**config.mk**
```make
export PLATFORM = asap7
export DESIGN_NAME = pipe_hazard_ctrl
export DESIGN_NICKNAME = d
export VERILOG_FILES = /design/src/rtl/pipe_hazard_ctrl_pkg.sv /design/src/rtl/pipe_hazard_ctrl_go_sync_edge.sv /design/src/rtl/pipe_hazard_ctrl.sv
export SDC_FILE = /design/constraint.sdc
export NUM_CORES = 1
export LEC_CHECK = 0
export CAP_MARGIN = 5
export CORE_MARGIN = 1
export CORE_UTILIZATION = 49
export CORNER = TC
export CTS_CLUSTER_DIAMETER = 40
export DETAILED_ROUTE_END_ITERATION = 10
export DONT_BUFFER_PORTS = 1
export PLACE_DENSITY = 0.66
export SKIP_CTS_REPAIR_TIMING = 1
export SLEW_MARGIN = 20
export SYNTH_ARGS = -nofsm -noshare
export SYNTH_HDL_FRONTEND = slang
export SYNTH_SLANG_ARGS = --single-unit
```
**constraint.sdc**
```tcl
# times in ps, capacitances in fF
create_clock -name clk -period 341 [get_ports clk]
set_input_delay 85.25 -clock clk [delete_from_list [all_inputs] [get_ports clk]]
set_output_delay 85.25 -clock clk [all_outputs]
set_load 0.5 [all_outputs]
```
**src/rtl/pipe_hazard_ctrl_pkg.sv**
```systemverilog
// Shared encodings for the pipeline hazard/halt sequencer.
package pipe_hazard_ctrl_pkg;

    localparam int REG_AW_DEFAULT = 5;

    typedef enum logic [1:0] {
        ST_RUN   = 2'd0,
        ST_HALT  = 2'd1,
        ST_DRAIN = 2'd2
    } state_e;

    localparam logic [1:0] FWD_RF  = 2'b00;
    localparam logic [1:0] FWD_MEM = 2'b01;
    localparam logic [1:0] FWD_WB  = 2'b10;

endpackage

```
**src/rtl/pipe_hazard_ctrl_go_sync_edge.sv**
```systemverilog
// Two-flop synchroniser for the asynchronous go button plus rising-edge pulse.
module go_sync_edge (
    input  logic clk,
    input  logic rst_n,
    input  logic go_i,
    output logic pulse_o
);
    logic sync1_q, sync2_q, prev_q;

    always_ff @(posedge clk or negedge rst_n) begin
        if (!rst_n) begin
            sync1_q <= 1'b0;
            sync2_q <= 1'b0;
            prev_q  <= 1'b0;
        end else begin
            sync1_q <= go_i;
            sync2_q <= sync1_q;
            prev_q  <= sync2_q;
        end
    end

    // Pulse is visible in the cycle after the second sync edge, so the FSM
    // acts on it at the third edge after go rises.
    assign pulse_o = sync2_q & ~prev_q;

endmodule

```
**src/rtl/pipe_hazard_ctrl.sv**
```systemverilog
// Stall/flush/forwarding sequencer and halt/resume FSM for the 5-stage core.
// Statistics counters exist only when PIPE_HAZARD_STAT_EN is defined.
module pipe_hazard_ctrl
    import pipe_hazard_ctrl_pkg::*;
#(
    parameter int REG_AW = REG_AW_DEFAULT,
    parameter int CNT_W  = 32
) (
    input  logic              clk,
    input  logic              rst_n,
    input  logic [REG_AW-1:0] id_r1,
    input  logic [REG_AW-1:0] id_r2,
    input  logic              id_r1_used,
    input  logic              id_r2_used,
    input  logic              id_jump,
    input  logic [REG_AW-1:0] ex_r1,
    input  logic [REG_AW-1:0] ex_r2,
    input  logic              ex_r1_used,
    input  logic              ex_r2_used,
    input  logic              ex_memtoreg,
    input  logic              ex_regwrite,
    input  logic [REG_AW-1:0] ex_wreg,
    input  logic              ex_branch_taken,
    input  logic              mem_regwrite,
    input  logic [REG_AW-1:0] mem_wreg,
    input  logic              wb_regwrite,
    input  logic [REG_AW-1:0] wb_wreg,
    input  logic              wb_syscall_halt,
    input  logic              go,
    output logic              pc_en,
    output logic              ifid_en,
    output logic              idex_en,
    output logic              exmem_en,
    output logic              memwb_en,
    output logic              ifid_clr,
    output logic              idex_clr,
    output logic              exmem_clr,
    output logic              memwb_clr,
    output logic [1:0]        fwd_a,
    output logic [1:0]        fwd_b,
    output logic              halted,
    output logic [CNT_W-1:0]  cycle_cnt,
    output logic [CNT_W-1:0]  stall_cnt,
    output logic [CNT_W-1:0]  flush_cnt
);

    state_e state_q, state_d;
    logic   halted_q;
    logic   go_pulse;
    logic   load_use;

    go_sync_edge u_go_sync (
        .clk     (clk),
        .rst_n   (rst_n),
        .go_i    (go),
        .pulse_o (go_pulse)
    );

    assign load_use = ex_memtoreg && ex_regwrite && (ex_wreg != '0) &&
                      ((id_r1_used && (id_r1 == ex_wreg)) ||
                       (id_r2_used && (id_r2 == ex_wreg)));

    always_ff @(posedge clk or negedge rst_n) begin
        if (!rst_n) begin
            state_q  <= ST_RUN;
            halted_q <= 1'b0;
        end else begin
            state_q  <= state_d;
            halted_q <= (state_d == ST_HALT);
        end
    end

    always_comb begin
        state_d   = state_q;
        pc_en     = 1'b1;
        ifid_en   = 1'b1;
        idex_en   = 1'b1;
        exmem_en  = 1'b1;
        memwb_en  = 1'b1;
        ifid_clr  = 1'b0;
        idex_clr  = 1'b0;
        exmem_clr = 1'b0;
        memwb_clr = 1'b0;
        case (state_q)
            ST_HALT: begin
                pc_en    = 1'b0;
                ifid_en  = 1'b0;
                idex_en  = 1'b0;
                exmem_en = 1'b0;
                memwb_en = 1'b0;
                if (go_pulse) state_d = ST_DRAIN;
            end
            default: begin
                // A taken branch squashes the stalled instruction, so it beats load-use.
                if (ex_branch_taken) begin
                    ifid_clr = 1'b1;
                    idex_clr = 1'b1;
                end else if (load_use) begin
                    pc_en    = 1'b0;
                    ifid_en  = 1'b0;
                    idex_clr = 1'b1;
                end else if (id_jump) begin
                    ifid_clr = 1'b1;
                end
                if (state_q == ST_DRAIN) begin
                    memwb_clr = 1'b1;
                    state_d   = ST_RUN;
                end else if (wb_syscall_halt) begin
                    state_d   = ST_HALT;
                end
            end
        endcase
        if (!rst_n) begin
            pc_en     = 1'b0;
            ifid_en   = 1'b0;
            idex_en   = 1'b0;
            exmem_en  = 1'b0;
            memwb_en  = 1'b0;
            ifid_clr  = 1'b1;
            idex_clr  = 1'b1;
            exmem_clr = 1'b1;
            memwb_clr = 1'b1;
        end
    end

    assign halted = halted_q;

    // EX/MEM is the younger producer, so it wins over MEM/WB.
    assign fwd_a = (ex_r1_used && mem_regwrite && (mem_wreg != '0) && (mem_wreg == ex_r1)) ? FWD_MEM :
                   (ex_r1_used && wb_regwrite  && (wb_wreg  != '0) && (wb_wreg  == ex_r1)) ? FWD_WB  :
                   FWD_RF;
    assign fwd_b = (ex_r2_used && mem_regwrite && (mem_wreg != '0) && (mem_wreg == ex_r2)) ? FWD_MEM :
                   (ex_r2_used && wb_regwrite  && (wb_wreg  != '0) && (wb_wreg  == ex_r2)) ? FWD_WB  :
                   FWD_RF;

`ifdef PIPE_HAZARD_STAT_EN
    logic             active;
    logic [CNT_W-1:0] cycle_q, stall_q, flush_q;

    assign active = (state_q != ST_HALT);

    always_ff @(posedge clk or negedge rst_n) begin
        if (!rst_n) begin
            cycle_q <= '0;
            stall_q <= '0;
            flush_q <= '0;
        end else begin
            if (active)                                cycle_q <= cycle_q + 1'b1;
            if (active && load_use && !ex_branch_taken) stall_q <= stall_q + 1'b1;
            if (active && ex_branch_taken)             flush_q <= flush_q + 1'b1;
        end
    end

    assign cycle_cnt = cycle_q;
    assign stall_cnt = stall_q;
    assign flush_cnt = flush_q;
`else
    assign cycle_cnt = '0;
    assign stall_cnt = '0;
    assign flush_cnt = '0;
`endif

endmodule

```
==> results of run 1 <==
==> kinds of logic after synthesis <==
kind of cell,share of synthesized area
compound gates,0.0719
buf+inv,0.394
other cells,0.00459
xor+xnor,0.252
flops,0.119
simple gates,0.157
==> worst paths after layout <==
path | from | endpoint | slack [ps]
min in group clk | go | u_go_sync.sync1_q$_DFF_PN0_ | 35
min reg2reg | u_go_sync.sync1_q$_DFF_PN0_ | u_go_sync.sync2_q$_DFF_PN0_ | 48
max reg2reg | state_q[1]$_DFF_PN0_ | halted$_DFF_PN0_ | 162
max | state_q[0]$_DFF_PN0_ | pc_en | 44
max in group asynchronous | rst_n | u_go_sync.sync2_q$_DFF_PN0_ | 304
min | rst_n | u_go_sync.prev_q$_DFF_PN0_ | 24
==> layout make-up <==
type / instances / area, µm²
fill: 223 / 19.2
tap: 44 / 1.28
multi-input combinational: 71 / 9.19
inverter: 7 / 0.306
clock buffer: 3 / 0.219
sequential: 6 / 2.27
tie: 102 / 4.46
==> flip-flops by register name, summed over array words and instances (netlist names) <==
name,count
state_q,2
u_go_sync.sync2_q,1
halted,1
u_go_sync.sync1_q,1
u_go_sync.prev_q,1
==> through the flow <==
step,setup WS [ps],std cells,instance area [µm²],utilization
floorplan,39.6,285,23.4,-
global placement,50.3,230,17.5,0.475
detailed placement,50.5,230,17.5,0.475
CTS,43.4,233,17.7,0.481
global route,35.8,233,17.7,0.481
finish,44.3,233,17.7,0.481
==> synthesized netlist by cell type <==
cell	count	share of area
AND2x2	5	0.023
AND3x1	1	0.0046
AND4x1	6	0.032
AND4x2	2	0.012
AO21x1	3	0.014
AOI21x1	2	0.012
AOI22x1	1	0.0076
BUFx2	99	0.38
DFFASRHQNx1	6	0.12
INVx1	7	0.016
NAND2x1	1	0.0046
NAND3x1	3	0.025
NOR2x2	2	0.015
OA21x2	6	0.032
OAI21x1	1	0.0061
OR2x2	2	0.0092
OR3x1	3	0.014
OR4x1	1	0.0054
OR4x2	1	0.0061
OR5x1	1	0.0061
TIEHIx1	1	0.0023
TIELOx1	1	0.0023
XNOR2x2	30	0.25
==> routing by layer <==
metal  wire length, µm  track usage  up-vias
M1                   -            -      397
M2                  77       0.0791      460
M3                 109       0.0943      191
M4                 115       0.0921       80
M5                  72       0.0638        0
M6                   0            0        0
M7                   0            0        -
==> power groups by stage <==
stage                     logic, mW  registers [mW]  clock network (mW)
after floorplan              0.0654          0.0297                   0
after global placement       0.0471          0.0303                   0
after detailed placement     0.0472          0.0303                   0
after CTS                    0.0473          0.0300              0.0161
after global routing         0.0513          0.0303              0.0171
final                        0.0480          0.0300              0.0161
==> impl_metrics.json, run 1 <==
{
  "maxSlewViolCount": 0,
  "antenna_left": 0,
  "cap_violations": 0,
  "drc_errors": 0,
  "leakage_nw": 8.86,
  "place_congestion": 0.533,
  "start_util": 0.517,
  "htreeDepth": 1,
  "finalCritPeriodShare": 0.870,
  "final_common_cell": "TIELOx1",
  "end_kind": "primary output",
  "status": "complete, no violations",
  "yosysWarnings": 1,
  "grt-ovfl-total": 0,
  "path_depth": 4,
  "synth_cells": 185,
  "netlist_area_um2": 19.1,
  "drt_iter0_markers": 7,
  "vias": 1128,
  "p_switching_mw": 0.0328,
  "tightest_slew_ps": 50.9,
  "final_cell_mix": "96 x TIELOx1, 30 x XNOR2x2, 7 x INVx1",
  "p_clk_frac": 0.171,
  "hpwl_um": 365,
  "synth_seq_cells": 6,
  "critPathLaunchType": "flip-flop",
  "clkTransAtPathRegs_ps": 12,
  "setup_viol": 0,
  "critPathBufInv": 1,
  "antenna_cells": 0,
  "wirelength_um": 374,
  "power_mw": 0.0940,
  "hold_violations": 0,
  "hp-class": "input port to asynchronous set/reset pin",
  "ff2ff_path_depth": 4,
  "grt_pass1_wl_um": 531,
  "crit_family": "flip-flops",
  "fmaxAchievable_mhz": 3370,
  "grt_usage": 0.0639,
  "cts_root_buffer": "BUFx2",
  "seq_area_frac_synth": 0.119,
  "peakVddDrop_mv": 1.25,
  "p_int_mw": 0.0612,
  "cts_buffer_depth": 2,
  "syn_area_per_cell_um2": 0.103,
  "seqPwrFrac": 0.319,
  "worstPathRequired_ps": 256,
  "fin_crit_ps": 297,
  "die_w_um": 8.24,
  "crit_arrival_ps": 211,
  "path_cells": "INVx1 -> NAND2x1 -> AND2x2 -> OA21x2",
  "synth_cell_type_count": 23,
  "finalClockSkew_ps": 1.69,
  "drt_first_pass_iters": 2,
  "finalSetupTns_ps": 0,
  "worstSetupPathType": "flip-flop to primary output",
  "drive_above_1_share": 0.270,
  "grt_max_degree": 9,
  "power_density_nw_per_um2": 5300,
  "dieArea_um2": 67.9,
  "grt_pass1_vias": 1231,
  "area_growth_pct": -7.04,
  "relSlewSlack": 0.841,
  "power_switching_share": 0.349,
  "comb_power_share": 0.510,
  "cp_slowest_stage_delay_ps": 73,
  "nNetsFinal": 240,
  "numCtsBuffers": 3,
  "via_per_inst": 4.84,
  "rsz0062_at_grt": "no",
  "design.core.area_um2": 36.9,
  "cts.sinks": 6,
  "timing.hold.ws_ps": 24.3,
  "wire_per_inst_um": 1.61,
  "port-buffer-count": 0,
  "die_h_um": 8.24,
  "crit_fanout": 5,
  "rows": 22,
  "cts_tree": "done",
  "ioPinCount": 159,
  "slowest_stage": "DFFASRHQNx1",
  "clk_latency_ps": 36
}
Power figures use the tool's default switching activity.
==> run 2: changes to the inputs <==
--- a/config.mk
+++ b/config.mk
@@ -5,6 +5,7 @@
 export SDC_FILE = /design/constraint.sdc
 export NUM_CORES = 1
 export LEC_CHECK = 0
+export ABC_AREA = 1
 export CAP_MARGIN = 5
 export CORE_MARGIN = 1
 export CORE_UTILIZATION = 49
==> impl_metrics.json, run 2 <==
{
  "drt_iter0_markers": 2,
  "grt_pass1_vias": 1345,
  "final_common_cell": "TIELOx1",
  "synth.most_common_cell": "BUFx2",
  "fin_crit_ps": 285,
  "grt_usage": 0.0620,
  "end_kind": "primary output",
  "rsz0062_at_grt": "no",
  "final_core_utilization": 0.476,
  "wl_m4_um": 101,
  "critPathLaunchType": "input port",
  "antenna_cells": 0,
  "cap_violations": 0,
  "synthFlopType": "DFFASRHQNx1",
  "synth_top_area_frac": 0.359,
  "synth-compound-area-share": 0.130,
  "synth_cell_type_count": 33,
  "synthXorXnorAreaFrac": 0.150,
  "drive_above_1_share": 0.159,
  "hp-class": "input port to asynchronous set/reset pin",
  "antenna_left": 0,
  "dpl_cell_area_um2": 18.6,
  "power_density_nw_per_um2": 4210,
  "synth_common_cells": "99 x BUFx2, 17 x INVx1, 9 x NAND2x1, 9 x XNOR2x1",
  "peakVddDrop_mv": 1.31,
  "hold_violations": 0,
  "largest_reg_flops": 2,
  "top_register": "state_q",
  "hpwl_um": 375,
  "synth_cells": 204,
  "nNetsFinal": 259,
  "area_growth_pct": -6.37,
  "synth_seq_cells": 6,
  "ff2ff_path_depth": 5,
  "seq_area_um2": 2.27,
  "wl_m3_um": 128,
  "yosys-top-cells-area": "BUFx2 36%, DFFASRHQNx1 11%, XNOR2x1 7.8%",
  "via_per_inst": 5.01,
  "worstSetupPathType": "input port to primary output",
  "final_cell_mix": "96 x TIELOx1, 17 x INVx1, 9 x NAND2x1, 9 x XNOR2x1",
  "wire_per_inst_um": 1.54,
  "fmaxAchievable_mhz": 3510,
  "setup_viol": 0,
  "clk_latency_ps": 36,
  "wl_m2_um": 87,
  "tightest_slew_ps": 43.2,
  "finalSetupTns_ps": 0,
  "ioPinCount": 159,
  "multi_input_area_um2": 9.61,
  "clkTransAtPathRegs_ps": 13,
  "dieArea_um2": 70.7,
  "place_congestion": 0.526,
  "numCtsBuffers": 3,
  "synth_comb_area_leader": "buffers and inverters",
  "netlist_area_um2": 20.1,
  "synth_fa_ha_area_frac": 0,
  "status": "complete, no violations",
  "vias": 1272,
  "worstPathRequired_ps": 256,
  "htreeDepth": 1,
  "seq_area_frac_synth": 0.113,
  "die_h_um": 8.41,
  "grt_max_degree": 10,
  "drc_errors": 0,
  "synthArstFlopShare": 1.00,
  "cts_buffer_depth": 2,
  "yosys.area_share.simple": 0.198,
  "finalClockSkew_ps": 1.91,
  "start_util": 0.508,
  "drt_first_pass_iters": 2,
  "grt-ovfl-total": 0,
  "die_w_um": 8.41,
  "cts_tree": "done",
  "design.core.area_um2": 39.6,
  "nFillCells": 247,
  "finalCritPeriodShare": 0.835,
  "fin_ws_ps": 56.4,
  "cts_root_buffer": "BUFx2",
  "relSlewSlack": 0.865,
  "final_area_um2": 18.8,
  "yosysWarnings": 1,
  "grt_pass1_wl_um": 556,
  "crit_fanout": 2,
  "cts.sinks": 6,
  "wirelength_um": 391,
  "port-buffer-count": 0,
  "syn_area_per_cell_um2": 0.0986,
  "rows": 23,
  "synth_largest_area_cell": "BUFx2",
  "maxSlewViolCount": 0,
  "dp_worst_setup_slack_ps": 55.3,
  "timing.hold.ws_ps": 24.3,
  "crit_arrival_ps": 199,
  "leakage_nw": 9.00
}
run 2: per-stage QoR:
stage	instances	power [mW]
6_report	254	0.0793
5_1_grt	254	0.0837
4_1_cts	254	0.0786
3_5_place_dp	251	0.0625
3_3_place_gp	251	0.0624
2_1_floorplan	304	0.0801
run 2: kinds of logic (layout without fill, tap and decap cells):
logic type / count (synthesis) / after routing
XOR/XNOR: 18 / 18
buffers and inverters: 119 / 23
AND/OR/NAND/NOR: 38 / 38
flip-flops: 6 / 6
other: 2 / 102
AO/OA/AOI/OAI: 21 / 21
run 2: area by class of cell:
| type | count | area share |
|---|---|---|
| Clock buffer | 3 | 0.0116 |
| Inverter | 20 | 0.0495 |
| Multi-Input combinational cell | 77 | 0.510 |
| Sequential cell | 6 | 0.121 |
| Tap cell | 46 | 0.0712 |
| Tie cell | 102 | 0.237 |
run 2: per-layer routing:
layer | up-vias | global-route usage | part of all wire
M7 | - | 0 | 0
M6 | 0 | 0 | 0
M5 | 0 | 0.0655 | 0.18
M4 | 87 | 0.0690 | 0.26
M3 | 205 | 0.0903 | 0.33
M2 | 539 | 0.0935 | 0.22
M1 | 441 | - | -
run 2: final timing paths:
check / from / slack, ps / end
max: id_r1[1] / 56 / idex_clr
max in group asynchronous: rst_n / 303 / state_q[0]$_DFF_PN0_
max reg2reg: state_q[1]$_DFF_PN0_ / 153 / halted$_DFF_PN0_
min: rst_n / 24 / halted$_DFF_PN0_
min in group clk: go / 35 / u_go_sync.sync1_q$_DFF_PN0_
min reg2reg: u_go_sync.sync1_q$_DFF_PN0_ / 48 / u_go_sync.sync2_q$_DFF_PN0_
run 2: where the power goes:
group	switching (mW)	internal, mW
registers	0.00208	0.0219
clock network	0.00739	0.00892
logic	0.0212	0.0177
run 2: worst max-delay path: stages:
cell	delay, ps
XNOR2x2	34
NAND2x2	13
NOR3x1	13
OAI21x1	20
AND2x2	24
OAI21x1	9
==> run 3: changes to the inputs <==
--- a/config.mk
+++ b/config.mk
@@ -5,7 +5,7 @@
 export SDC_FILE = /design/constraint.sdc
 export NUM_CORES = 1
 export LEC_CHECK = 0
-export ABC_AREA = 1
+export ABC_AREA = 0
 export CAP_MARGIN = 5
 export CORE_MARGIN = 1
 export CORE_UTILIZATION = 49
==> constraint.sdc (replaced) <==
# times in ps, capacitances in fF
create_clock -name clk -period 280 [get_ports clk]
set_input_delay 70 -clock clk [delete_from_list [all_inputs] [get_ports clk]]
set_output_delay 70 -clock clk [all_outputs]
set_load 0.5 [all_outputs]
==> impl_metrics.json, run 3 (synthesized netlist as in run 1, its figures left out) <==
{
  "multi_input_area_um2": 9.24,
  "clk_latency_ps": 36,
  "finalCritPeriodShare": 0.970,
  "setup_viol": 0,
  "drt_iter0_markers": 0,
  "slowest_stage": "DFFASRHQNx1",
  "path_cells": "INVx2 -> NAND2x2 -> AND2x2 -> OA21x2",
  "die_h_um": 8.24,
  "place_congestion": 0.530,
  "leakage_nw": 9.04,
  "final_core_utilization": 0.485,
  "final_common_cell": "TIELOx1",
  "fin_ws_ps": 8.30,
  "port-buffer-count": 0,
  "final_cells": 234,
  "numCtsBuffers": 3,
  "antenna_left": 0,
  "grt-ovfl-total": 0,
  "ff2ff_path_depth": 4,
  "tightest_slew_ps": 55.2,
  "ioPinCount": 159,
  "fin_crit_ps": 272,
  "final_area_um2": 17.9,
  "maxSlewViolCount": 0,
  "drive_above_1_share": 0.284,
  "hp-class": "input port to asynchronous set/reset pin",
  "relSlewSlack": 0.828,
  "dpl_cell_area_um2": 17.5,
  "wirelength_um": 379,
  "area_growth_pct": -6.19,
  "seq_area_um2": 2.27,
  "clkTransAtPathRegs_ps": 12,
  "dieArea_um2": 67.9,
  "vias": 1124,
  "drc_errors": 0,
  "dp_worst_setup_slack_ps": 20.2,
  "grt_max_degree": 9,
  "rows": 22,
  "crit_arrival_ps": 202,
  "placedCellCount": 230,
  "fmaxAchievable_mhz": 3680,
  "grt_pass1_wl_um": 532,
  "power_density_nw_per_um2": 6740,
  "top_register": "state_q",
  "via_per_inst": 4.80,
  "timing.hold.ws_ps": 8.94,
  "wl_m4_um": 107,
  "peakVddDrop_mv": 1.54,
  "critPathLaunchType": "flip-flop",
  "nNetsFinal": 241,
  "reg2reg_to": "halted$_DFF_PN0_",
  "drt_first_pass_iters": 1,
  "rsz0062_at_grt": "no",
  "wire_per_inst_um": 1.62,
  "cts_tree": "done",
  "worstPathRequired_ps": 210,
  "cts.sinks": 6,
  "largest_reg_flops": 2,
  "design.core.area_um2": 36.9,
  "finalClockSkew_ps": 1.86,
  "htreeDepth": 1,
  "finalSetupTns_ps": 0,
  "hold_violations": 0,
  "die_w_um": 8.24,
  "power_mw": 0.121,
  "nFillCells": 221,
  "timing.rr.start": "state_q[1]$_DFF_PN0_",
  "status": "complete, no violations",
  "worstSetupPathType": "flip-flop to primary output",
  "wl_m2_um": 86,
  "cts_buffer_depth": 2,
  "wl_m3_um": 114,
  "hpwl_um": 366,
  "grt_usage": 0.0636,
  "r2r_slack_ps": 94,
  "crit_fanout": 5,
  "end_kind": "primary output",
  "start_util": 0.517,
  "antenna_cells": 0,
  "final_cell_mix": "96 x TIELOx1, 30 x XNOR2x2",
  "cts_root_buffer": "BUFx2",
  "grt_pass1_vias": 1227,
  "cap_violations": 0,
  "cp_slowest_stage_delay_ps": 74
}
-- run 3: cell types whose count changed in the layout (fill, tap and decap cells not counted), moves of 4 or more --
| cell | delta |
|---|---|
| XOR2x2 | -5 |
| XNOR2x2 | +26 |
| NOR2x1 | -6 |
| NAND2x1 | -9 |
| AND4x1 | +4 |
| OA21x2 | +4 |
| XNOR2x1 | -9 |
| INVx1 | -11 |
-- run 3: worst max path at each step --
stage	from	to	slack, ps	cells past startpoint
after detailed placement	ex_wreg[4]	pc_en	20	4
after CTS	state_q[0]$_DFF_PN0_	pc_en	-3	4
after floorplan	ex_wreg[4]	pc_en	9	5
after global routing	state_q[0]$_DFF_PN0_	pc_en	0.9	4
after global placement	ex_wreg[4]	pc_en	20	4
final	state_q[0]$_DFF_PN0_	pc_en	8	4
-- run 3: power breakdown --
group | total (mW) | switching (mW) | internal, mW | leakage, nW
combinational | 0.0640 | 0.0276 | 0.0363 | 7.77
sequential | 0.0372 | 0.00646 | 0.0307 | 1.06
clock | 0.0194 | 0.00859 | 0.0108 | 0.205
-- run 3: area by class of cell --
type,instances,area share
inverter,7,0.0179
multi-input combinational,71,0.517
clock buffer,3,0.0122
sequential,6,0.127
timing repair buffer,1,0.00489
tie,102,0.249
tap,44,0.0717
-- run 3: worst max-delay path: cells and delay by family, from the launching register on --
kind	cells	cell delay, ps
simple gates	2	45
flops	1	74
buf+inv	1	21
compound gates	1	25
-- run 3: per-layer routing --
metal / vias to the layer above / share of wire / track usage
M5: 0 / 0.18 / 0.0657
M7: - / 0 / 0
M6: 0 / 0 / 0
M2: 463 / 0.23 / 0.0841
M3: 182 / 0.30 / 0.0924
M1: 399 / - / -
M4: 80 / 0.28 / 0.0860
